<file path="src/rtl/seg7_ctrl_pkg.sv">
// Shared definitions for the 7-segment shifter control blocks:
// FSM encoding, default word width and a clog2 helper.
package seg7_ctrl_pkg;

  localparam int DEFAULT_DATA_BITS = 64;

  typedef enum logic [2:0] {
    IDLE    = 3'd0,
    LAUNCH  = 3'd1,
    WAIT_LO = 3'd2,
    WAIT_HI = 3'd3,
    DONE    = 3'd4
  } seg7_state_t;

  function automatic int clog2(input int value);
    int result;
    int rem;
    result = 0;
    rem    = value - 1;
    while (rem > 0) begin
      result = result + 1;
      rem    = rem >> 1;
    end
    return result;
  endfunction

endpackage

</file>
<file path="src/rtl/seg7_rr_pick.sv">
// Combinational round-robin picker: first set bit of req at or above
// pointer, wrapping around to index 0.
module seg7_rr_pick
  import seg7_ctrl_pkg::*;
#(
  parameter int N_REQ = 4,
  parameter int IW    = clog2(N_REQ)
) (
  input  logic [N_REQ-1:0] req,
  input  logic [IW-1:0]    pointer,
  output logic             valid,
  output logic [IW-1:0]    index
);

  function automatic int wrap(input int s);
    return (s >= N_REQ) ? s - N_REQ : s;
  endfunction

  // Scan from the far end down so the candidate closest to pointer wins.
  always_comb begin
    valid = 1'b0;
    index = '0;
    for (int i = N_REQ - 1; i >= 0; i--) begin
      if (req[wrap(int'(pointer) + i)]) begin
        valid = 1'b1;
        index = IW'(wrap(int'(pointer) + i));
      end
    end
  end

endmodule

</file>
<file path="src/rtl/seg7_p2s_arbiter.sv">
// Round-robin arbiter that shares one 7-segment parallel-to-serial shifter
// between several display clients and reports per-client completion.
module seg7_p2s_arbiter
  import seg7_ctrl_pkg::*;
#(
  parameter  int N_REQ       = 4,
  parameter  int DATA_BITS   = DEFAULT_DATA_BITS,
  parameter  int START_CYC   = 3,
  parameter  int TIMEOUT_CYC = 1024,
  localparam int IW          = clog2(N_REQ)
) (
  input  logic                       clk,
  input  logic                       rst,
  input  logic [N_REQ-1:0]           req,
  input  logic [N_REQ*DATA_BITS-1:0] req_data,
  output logic [N_REQ-1:0]           ack,
  output logic                       err,
  output logic                       busy,
  output logic [IW-1:0]              grant_id,
  output logic                       p2s_start,
  output logic [DATA_BITS-1:0]       p2s_pdata,
  input  logic                       p2s_en,
  output logic [2:0]                 state_dbg
);

  localparam int CMAX = (TIMEOUT_CYC > START_CYC) ? TIMEOUT_CYC : START_CYC;
  localparam int CW   = clog2(CMAX + 1);

  // Handshake: req is a level held until the one-cycle ack pulse; the
  // shifter is started by p2s_start and reports completion via p2s_en
  // falling (shifting) and then rising again (idle).

  seg7_state_t          state;
  logic [IW-1:0]        rr_ptr;
  logic [CW-1:0]        cnt;
  logic                 pick_valid;
  logic [IW-1:0]        pick_idx;
  logic [N_REQ-1:0]     grant_onehot;
  logic [DATA_BITS-1:0] words [N_REQ];

  for (genvar g = 0; g < N_REQ; g++) begin : g_words
    assign words[g] = req_data[g*DATA_BITS +: DATA_BITS];
  end

  seg7_rr_pick #(
    .N_REQ (N_REQ),
    .IW    (IW)
  ) u_pick (
    .req     (req),
    .pointer (rr_ptr),
    .valid   (pick_valid),
    .index   (pick_idx)
  );

  assign grant_onehot = N_REQ'(1) << grant_id;
  assign busy         = (state != IDLE);
  assign state_dbg    = state;

  always_ff @(posedge clk or posedge rst) begin
    if (rst) begin
      state     <= IDLE;
      rr_ptr    <= '0;
      cnt       <= '0;
      ack       <= '0;
      err       <= 1'b0;
      grant_id  <= '0;
      p2s_start <= 1'b0;
      p2s_pdata <= '0;
    end else begin
      ack <= '0;
      err <= 1'b0;
      case (state)
        IDLE: begin
          if (pick_valid) begin
            grant_id  <= pick_idx;
            p2s_pdata <= words[pick_idx];
            p2s_start <= 1'b1;
            cnt       <= '0;
            state     <= LAUNCH;
          end
        end
        LAUNCH: begin
          if (cnt == CW'(START_CYC - 1)) begin
            p2s_start <= 1'b0;
            cnt       <= '0;
            state     <= WAIT_LO;
          end else begin
            cnt <= cnt + 1'b1;
          end
        end
        WAIT_LO: begin
          if (!p2s_en) begin
            cnt   <= '0;
            state <= WAIT_HI;
          end else if (cnt == CW'(TIMEOUT_CYC - 1)) begin
            ack   <= grant_onehot;
            err   <= 1'b1;
            state <= DONE;
          end else begin
            cnt <= cnt + 1'b1;
          end
        end
        WAIT_HI: begin
          if (p2s_en) begin
            ack   <= grant_onehot;
            state <= DONE;
          end else if (cnt == CW'(TIMEOUT_CYC - 1)) begin
            ack   <= grant_onehot;
            err   <= 1'b1;
            state <= DONE;
          end else begin
            cnt <= cnt + 1'b1;
          end
        end
        DONE: begin
          // Next search starts just past the client that was served.
          rr_ptr <= (grant_id == IW'(N_REQ - 1)) ? '0 : grant_id + 1'b1;
          cnt    <= '0;
          state  <= IDLE;
        end
        default: state <= IDLE;
      endcase
    end
  end

endmodule

</file>
<file path="config.mk">
export PLATFORM = asap7
export DESIGN_NAME = seg7_p2s_arbiter
export DESIGN_NICKNAME = d
export VERILOG_FILES = /design/src/rtl/seg7_ctrl_pkg.sv /design/src/rtl/seg7_rr_pick.sv /design/src/rtl/seg7_p2s_arbiter.sv
export SDC_FILE = /design/constraint.sdc
export NUM_CORES = 1
export LEC_CHECK = 0
export BUFFER_PORTS_ARGS = -buffer_cell BUFx2_ASAP7_75t_R
export CORE_UTILIZATION = 54
export CORNER = TC
export DETAILED_ROUTE_END_ITERATION = 6
export GPL_ROUTABILITY_DRIVEN = 0
export PLACE_DENSITY = 0.86
export SLEW_MARGIN = 10
export SYNTH_ARGS = -nofsm -noshare
export SYNTH_HDL_FRONTEND = slang
export SYNTH_SLANG_ARGS = --single-unit
</file>
<file path="constraint.sdc">
# times in ps, capacitances in fF
create_clock -name clk -period 350 [get_ports clk]
set_input_delay 17.5 -clock clk [delete_from_list [all_inputs] [get_ports clk]]
set_output_delay 17.5 -clock clk [all_outputs]
set_load 1 [all_outputs]
</file>
==> results of run 1 <==
-- critical path, cell delays in order, from the launching register on --
cell and delay (ps):
DFFASRHQNx1 66, BUFx6f 26, INVx1 20, AND3x1 39, BUFx6f 40, AO22x1 44
OA31x2 28, OR4x1 17, BUFx2 17
-- stage by stage --
step / hold WS [ps] / util (%) / cell area [µm²] / setup slack, ps / power [W]
floorplan: 50.2 / - / 143 / 41.8 / 0.00182
global placement: 50.8 / 65.0 / 166 / 32.1 / 0.00209
detailed placement: 51.6 / 65.0 / 166 / 28.7 / 0.00211
CTS: 3.67 / 69.7 / 177 / 5.22 / 0.00249
global route: 2.62 / 69.9 / 178 / 9.96 / 0.00261
finish: 1.87 / 69.9 / 178 / 7.72 / 0.00254
-- registers in the layout, indices dropped and copies added (netlist names) --
name       cells
p2s_pdata     64
p2s_start      1
ack            4
cnt           11
grant_id       2
rr_ptr         2
state_dbg      3
err            1
-- where the power goes --
part / total (W) / switching, W / internal [W]
clock network: 0.000199 / 0.000128 / 0.0000715
registers: 0.000565 / 0.000101 / 0.000463
logic: 0.00177 / 0.000912 / 0.000862
-- worst max path at each step --
stage	startpoint	end	slack, ps	cells past startpoint
2_1_floorplan	cnt[3]	cnt[2]	42	5
3_3_place_gp	rr_ptr[1]	p2s_pdata[47]	32	6
3_5_place_dp	rr_ptr[1]	p2s_pdata[55]	29	6
4_1_cts	rr_ptr[1]	p2s_pdata[62]	5	7
5_1_grt	rr_ptr[1]	p2s_pdata[51]	10	8
6_report	rr_ptr[1]	p2s_pdata[30]	8	8
-- repair_timing --
action | in CTS | in global routing
hold buffers | 130 | 0
gates resized for setup | 0 | 0
endpoints found under the setup margin | 0 | 60
endpoints found under the hold margin | 109 | 0
setup buffers | 0 | 6
-- kinds of logic (layout without fill, tap and decap cells) --
| logic type | Yosys count | after routing | synth area share, % |
|---|---|---|---|
| xor+xnor | 1 | 1 | 0.115 |
| other cells | 1 | 88 | 0.0314 |
| buf+inv | 225 | 624 | 10.2 |
| fa+ha+maj | 1 | 1 | 0.0943 |
| compound gates | 307 | 307 | 35.8 |
| flops | 88 | 88 | 24.0 |
| simple gates | 437 | 437 | 29.8 |
-- cell usage after synthesis, drive strengths merged --
library cell  instances  area share [%]
AOI21                 3            0.25
AOI221                3            0.44
AND4                136              10
AO211                 1            0.17
AOI22                 1            0.10
MAJ                   1           0.094
OR5                   2            0.17
AO22                 64             6.0
AO222                 1            0.13
OR4                  66             4.8
INV                  89             2.8
AO221                 1            0.10
AO21                 14            0.88
OA31                128              20
DFFASRHQN            88              24
NOR2                 68             4.3
OR2                   9            0.57
NOR3                  1            0.12
TIEHI                 1           0.031
OA211                70             5.9
NAND3                 1            0.12
AND5                  1           0.084
OAI21                 9            0.75
XOR2                  1            0.12
OAI22                 1            0.10
OA21                 11            0.81
AND3                 71             4.5
OR3                   7            0.44
AND2                 69             4.3
NAND2                 6            0.38
BUF                 136             7.4
-- metal layers --
layer	share of wire, %	vias up	global-route usage, %
M1	-	4908	-
M2	30	7059	31.3
M3	49	1356	30.3
M4	16	266	4.79
M5	5.8	0	4.89
M6	0	0	0
M7	0	-	0
-- area by class of cell --
class / count / area, µm²
Clock buffer: 10 / 1.12
Timing Repair Buffer: 519 / 39.5
Tie cell: 88 / 3.85
Sequential cell: 88 / 33.4
Clock inverter: 6 / 1.33
Tap cell: 118 / 3.44
Inverter: 89 / 3.97
Multi-Input combinational cell: 746 / 91.5
Fill cell: 1187 / 76.5
==> flow_summary.toml, run 1 <==
[floorplanning]
io_pins = 339
die_h_um = 18.1
core_area_um2 = 255
start_util_pct = 54.6
die_area_um2 = 326
die_w_um = 18.1
num_rows = 59

[yosys]
synth.avg_cell_area_um2 = 0.131
ys_ff_latch = 88
ys_warn_count = 1
ys_types = 33
synth_cells = 1060
synth_area_um2 = 139
ys_seq_area_share_pct = 24.0

[timing]
tns_ps = 0
relSlewSlack_pct = 44.4
tightest_slew_ps = 178
period_needed_ps = 342
fmax_mhz = 2920
setup_viol = 0
period_share_pct = 97.8
rsz0062_at_grt = "false"
hold_violations = 0
maxSlewViolCount = 0
skew_ps = 5.66

[placed_design]
hpwl_mm = 2.86
place_inst = 1512
port_buffers = 338

[setup_path]
r2r_setup_slack_ps = 8
end_kind = "flop"
crit_type = "flop to flop"
arrival_ps = 393
timing.rr.start = "rr_ptr[1]"
r2r_end = "p2s_pdata[30]"
critPathMaxFanout = 64
critical_path_required_ps = 401
reg2regPathDepth = 8
start_kind = "flop"

[route]
initialDrtViolationCount = 359
ant_nets = 0
routed_wl_mm = 4.18
m2Wirelength_mm = 1.23
drcViolationCount = 0
wl_per_cell_um = 2.51
dr.pass1.iters = 4
viasPerCell = 8.17
vias = 13589
wl_m3_mm = 2.04
m4_length_um = 663

[clock_tree]
clockBufferDepth = 2
path_clk_slew_ps = 34
cts_tree = "built"
cts_buffers = 9
clock-sinks = 88
cts_htree_levels = 3
clk_latency_ps = 68
root_buffer = "BUFx4"

[pwr]
p_per_area_nw_per_um2 = 14200
peakVddDrop_mv = 7.13
leakagePower_nw = 129

[global_routing]
grt_pass1_wl_mm = 6.18
grtUsageTotal_pct = 14.6
grt_pass1_vias = 12119
grt.overflow.total = 0
grt_max_degree = 65

[run]
cap_violations = 0

[finish]
final_cell_mix = "BUFx2 (467), AND4x1 (135), OA31x2 (128), DFFASRHQNx1 (88), TIEHIx1 (88)"
nNetsFinal = 1804
drive_gt1_share_pct = 53.9
final-instance-count-excl-fill = 1664
layout_commonest_cell = "BUFx2"
antennaDiodeCount = 0
syn2layout_area_growth_pct = 28.0

[status]
status = "finished clean"

[hold_path]
hold_class = "primary input to async pin"
No activity file was read; power rests on OpenSTA's default activity.
==> inputs of run 2 (changes only) <==
--- a/config.mk
+++ b/config.mk
@@ -5,12 +5,13 @@
 export SDC_FILE = /design/constraint.sdc
 export NUM_CORES = 1
 export LEC_CHECK = 0
-export BUFFER_PORTS_ARGS = -buffer_cell BUFx2_ASAP7_75t_R
+export BUFFER_PORTS_ARGS = -buffer_cell BUFx3_ASAP7_75t_R
 export CORE_UTILIZATION = 54
 export CORNER = TC
 export DETAILED_ROUTE_END_ITERATION = 6
 export GPL_ROUTABILITY_DRIVEN = 0
 export PLACE_DENSITY = 0.86
+export SKIP_CTS_REPAIR_TIMING = 1
 export SLEW_MARGIN = 10
 export SYNTH_ARGS = -nofsm -noshare
 export SYNTH_HDL_FRONTEND = slang
==> run 2 against run 1 <==
  * The run now ends with negative hold slack, negative setup slack unresolved
  * Fmax shrank 5.0%
  * Sequential share of layout area shrank 0.55 points
  * Total power shrank 2.4%
  * Setup slack lost 18 ps
  * Via count shrank 0.22%
  * Global-route usage shrank 0.32 points
  * Largest cell class unchanged
==> flow_summary.toml, run 2 (synthesis gave the netlist of run 1 again) <==
[timing]
tightest_slew_ps = 179
final.setup.worst_slack_ps = -10.4
setup_viol = 11
relSlewSlack_pct = 43.9
whs_ps = -0.423
skew_ps = 7.32
period_share_pct = 103
fmax_mhz = 2770
hold_violations = 2
maxSlewViolCount = 0
period_needed_ps = 360

[finish]
antennaDiodeCount = 0
largest_reg_flops = 64
nNetsFinal = 1817
syn2layout_area_growth_pct = 31.9
top_regs = "p2s_pdata (64), cnt (11), ack (4)"
drive_gt1_share_pct = 54.3
largest_register = "p2s_pdata"
utilization_pct = 72.1
final_cell_mix = "BUFx3 (370), BUFx2 (149), AND4x1 (135), OA31x2 (128)"
layout_commonest_cell = "BUFx3"
fillers = 1158

[placed_design]
port_buffers = 338
hpwl_mm = 2.89

[global_routing]
grt_pass1_vias = 11495
grt.overflow.total = 0
grt_pass1_wl_mm = 5.99
grt_max_degree = 85
grtUsageTotal_pct = 14.3

[route]
vias = 13559
initialDrtViolationCount = 452
routed_wl_mm = 4.25
ant_nets = 0
viasPerCell = 8.09
wl_per_cell_um = 2.53
dr.pass1.iters = 4
drcViolationCount = 0

[setup_path]
critical-path-top-delay-family = "compound AO/OA/AOI/OAI gates"
arrival_ps = 430
crit_buf_inv = 3
path_cells = "BUFx6f, OA211x2, OA211x2, BUFx6f, OA31x2, OR4x1, BUFx2"
crit_path_top_delay_cell = "DFFASRHQNx1"
crit_type = "flop to flop"
cp_slowest_stage_delay_ps = 84
start_kind = "flop"
critPathMaxFanout = 47
end_kind = "flop"
critical_path_required_ps = 420

[clock_tree]
path_clk_slew_ps = 36
root_buffer = "BUFx4"
cts_tree = "built"
clock-sinks = 88
clk_latency_ps = 72
clockBufferDepth = 2
cts_htree_levels = 3
cts_buffers = 9

[status]
violations = "negative hold slack, negative setup slack"
status = "finished, violations left"

[floorplanning]
io_pins = 339
die_w_um = 18.1
die_area_um2 = 326
die_h_um = 18.1
num_rows = 59
core_area_um2 = 255
start_util_pct = 54.6

[pwr]
leakagePower_nw = 141
p_per_area_nw_per_um2 = 13500
peakVddDrop_mv = 7.79

[run]
cap_violations = 0

[hold_path]
hold_class = "primary input to async pin"
[run 2: cell types whose count changed in the layout (fill, tap and decap cells not counted), sizes merged]
cell,before,now
CKINVDC,3,2
INV,92,94
BUF,529,541
[run 2: path summary, 6_finish.rpt]
check	from	end	slack (ps)	cells past startpoint
max	rr_ptr[1]	p2s_pdata[13]	-10	7
min in group clk	req_data[55]	p2s_pdata[55]	4	4
min	rst	p2s_pdata[60]	-0.4	4
max reg2reg	rr_ptr[1]	p2s_pdata[13]	-10	7
max in group asynchronous	rst	p2s_pdata[35]	243	5
min reg2reg	p2s_start	p2s_start	56	1
[run 2: area by class of cell]
cell class                      count  area (µm²)  share of cell area [%]
Multi-Input combinational cell    746        91.5                    49.9
Tap cell                          118        3.44                    1.87
Clock buffer                        9       0.919                   0.500
Timing Repair Buffer              532        45.2                    24.6
Clock inverter                      7        1.30                   0.707
Tie cell                           88        3.85                    2.10
Inverter                           89        3.97                    2.16
Sequential cell                    88        33.4                    18.2
[run 2: metrics by stage]
stage,total power (W),setup slack [ps],setup TNS (ps),instances,cell area [µm²]
after floorplan,0.00182,41.8,0,1147,143
after global routing,0.00255,-15.3,-114,1677,184
after CTS,0.00237,27.5,0,1528,173
after detailed placement,0.00218,32.3,0,1512,170
after global placement,0.00215,37.6,0,1512,170
final,0.00248,-10.4,-74.2,1677,184
[run 2: per-layer routing]
layer / routed length [µm] / global-route usage, % / up-vias
M1: - / - / 4934
M6: 0 / 0 / 0
M3: 2010 / 26.9 / 1313
M7: 0 / 0 / -
M2: 1250 / 32.4 / 7060
M4: 702 / 5.12 / 250
M5: 279 / 5.99 / 2
[run 2: power by group]
| group | internal [W] | switching (W) | leakage, nW |
|---|---|---|---|
| combinational | 0.000824 | 0.000876 | 124 |
| sequential | 0.000463 | 0.000110 | 14.6 |
| clock | 0.0000648 | 0.000138 | 2.39 |
| total | 0.00135 | 0.00112 | 141 |
[run 2: tightest hold or removal path, cell delays in order]
cell	delay, ps
BUFx2	15
BUFx3	16
BUFx2	19
INVx3	41
==> inputs of run 3 (changes only) <==
--- a/config.mk
+++ b/config.mk
@@ -10,9 +10,10 @@
 export CORNER = TC
 export DETAILED_ROUTE_END_ITERATION = 6
 export GPL_ROUTABILITY_DRIVEN = 0
+export HOLD_SLACK_MARGIN = 10.0
 export PLACE_DENSITY = 0.86
+export SETUP_SLACK_MARGIN = 5.0
 export SKIP_CTS_REPAIR_TIMING = 1
-export SLEW_MARGIN = 10
 export SYNTH_ARGS = -nofsm -noshare
 export SYNTH_HDL_FRONTEND = slang
 export SYNTH_SLANG_ARGS = --single-unit
==> run 3 against run 2 <==
  * The run now ends clean
  * Die area unchanged
  * Register-to-register slack improved by 22 ps
  * Routed wire length increased by 6.5%
  * Critical path type unchanged
  * Largest power group unchanged
==> flow_summary.toml, run 3 (synthesis gave the netlist of run 1 again) <==
[pwr]
peakVddDrop_mv = 7.63
total_power_w = 0.00247
p_per_area_nw_per_um2 = 12900
leakagePower_nw = 149

[global_routing]
grt_max_degree = 85
grt_pass1_wl_mm = 5.99
grtUsageTotal_pct = 14.3
grt_pass1_vias = 11495
grt.overflow.total = 0

[clock_tree]
root_buffer = "BUFx4"
clock-sinks = 88
path_clk_slew_ps = 36
clk_latency_ps = 72
cts_buffers = 9
cts_tree = "built"
cts_htree_levels = 3
clockBufferDepth = 2

[timing]
relSlewSlack_pct = 31.1
period_needed_ps = 339
maxSlewViolCount = 0
tns_ps = 0
fmax_mhz = 2950
period_share_pct = 96.8
whs_ps = 16.2
setup_viol = 0
tightest_slew_ps = 220
hold_violations = 0
skew_ps = 6.91
rsz0062_at_grt = "false"

[finish]
fillers = 1059
top_regs = "p2s_pdata (64), cnt (11), ack (4)"
nNetsFinal = 1929
layout_commonest_cell = "BUFx3"
multi_input_area_um2 = 91.5
syn2layout_area_growth_pct = 37.8
drive_gt1_share_pct = 57.4
utilization_pct = 75.3
largest_register = "p2s_pdata"
antennaDiodeCount = 0
final-seq-area_um2 = 33.4
largest_reg_flops = 64
final_cell_mix = "BUFx3 (370), BUFx2 (261), AND4x1 (135), OA31x2 (128)"

[hold_path]
min_to = "p2s_pdata[59]"
holdPathStages = 4
hold_start = "req_data[187]"
hold_class = "primary input to flop"

[route]
drcViolationCount = 0
m4_length_um = 778
m2Wirelength_mm = 1.24
wl_m3_mm = 2.20
vias = 14364
initialDrtViolationCount = 451
viasPerCell = 8.03
dr.pass1.iters = 5
ant_nets = 0
routed_wl_mm = 4.52
wl_per_cell_um = 2.53

[setup_path]
end_kind = "flop"
r2r_end = "p2s_pdata[5]"
arrival_ps = 392
crit_path_top_delay_cell = "DFFASRHQNx1"
crit_buf_inv = 2
cp_slowest_stage_delay_ps = 83
r2r_setup_slack_ps = 11
reg2regPathDepth = 6
path_cells = "BUFx6f, OA211x2, OAI21x1, BUFx3, AND4x1, OR4x1"
crit_type = "flop to flop"
start_kind = "flop"
timing.rr.start = "rr_ptr[1]"
critPathMaxFanout = 44
critical-path-top-delay-family = "buffers and inverters"
critical_path_required_ps = 403

[floorplanning]
die_h_um = 18.1
die_w_um = 18.1
start_util_pct = 54.6
die_area_um2 = 326
num_rows = 59
io_pins = 339
core_area_um2 = 255

[placed_design]
hpwl_mm = 2.89
port_buffers = 338

[run]
cap_violations = 0

[status]
status = "finished clean"
## run 3: how the worst max path moves through the flow
stage / from / end / slack (ps) / cells past startpoint
after floorplan: cnt[3] / cnt[2] / 42 / 5
after global routing: rr_ptr[1] / p2s_pdata[53] / 6 / 7
final: rr_ptr[1] / p2s_pdata[5] / 11 / 6
after CTS: rr_ptr[1] / p2s_pdata[39] / 28 / 6
after global placement: rr_ptr[1] / p2s_pdata[29] / 38 / 6
after detailed placement: rr_ptr[1] / p2s_pdata[28] / 32 / 6
## run 3: per-stage QoR
stage | worst slack, ps | cell area (µm²) | instances
after floorplan | 41.8 | 143 | 1147
after global placement | 37.6 | 170 | 1512
after detailed placement | 32.3 | 170 | 1512
after CTS | 27.5 | 173 | 1528
after global routing | 6.49 | 192 | 1789
final | 11.1 | 192 | 1789
## run 3: worst reg2reg max path: cells and delay by family (launching register included)
family | cells | stage delay (ps)
flip-flops | 1 | 83
AND/OR/NAND/NOR | 2 | 95
buffers and inverters | 2 | 87
AO/OA/AOI/OAI | 2 | 59
## run 3: cell type report
type                    count  area share, %
well taps                 118           1.79
tie cells                  88           2.01
clock buffers               9          0.479
flip-flops and latches     88           17.4
repair buffers            644           27.8
clock inverters             7          0.677
multi-input cells         746           47.7
inverters                  89           2.07
## run 3: power breakdown
group	switching, W	internal, W	total, W
Combinational	0.000882	0.000811	0.00169
Clock	0.000139	0.0000648	0.000204
Sequential	0.000112	0.000463	0.000575
Total	0.00113	0.00134	0.00247
## run 3: per-layer routing
metal,track usage [%],up-vias
M1,-,5158
M2,32.4,7406
M6,0,0
M3,26.9,1540
M5,5.99,2
M4,5.12,258
M7,0,-
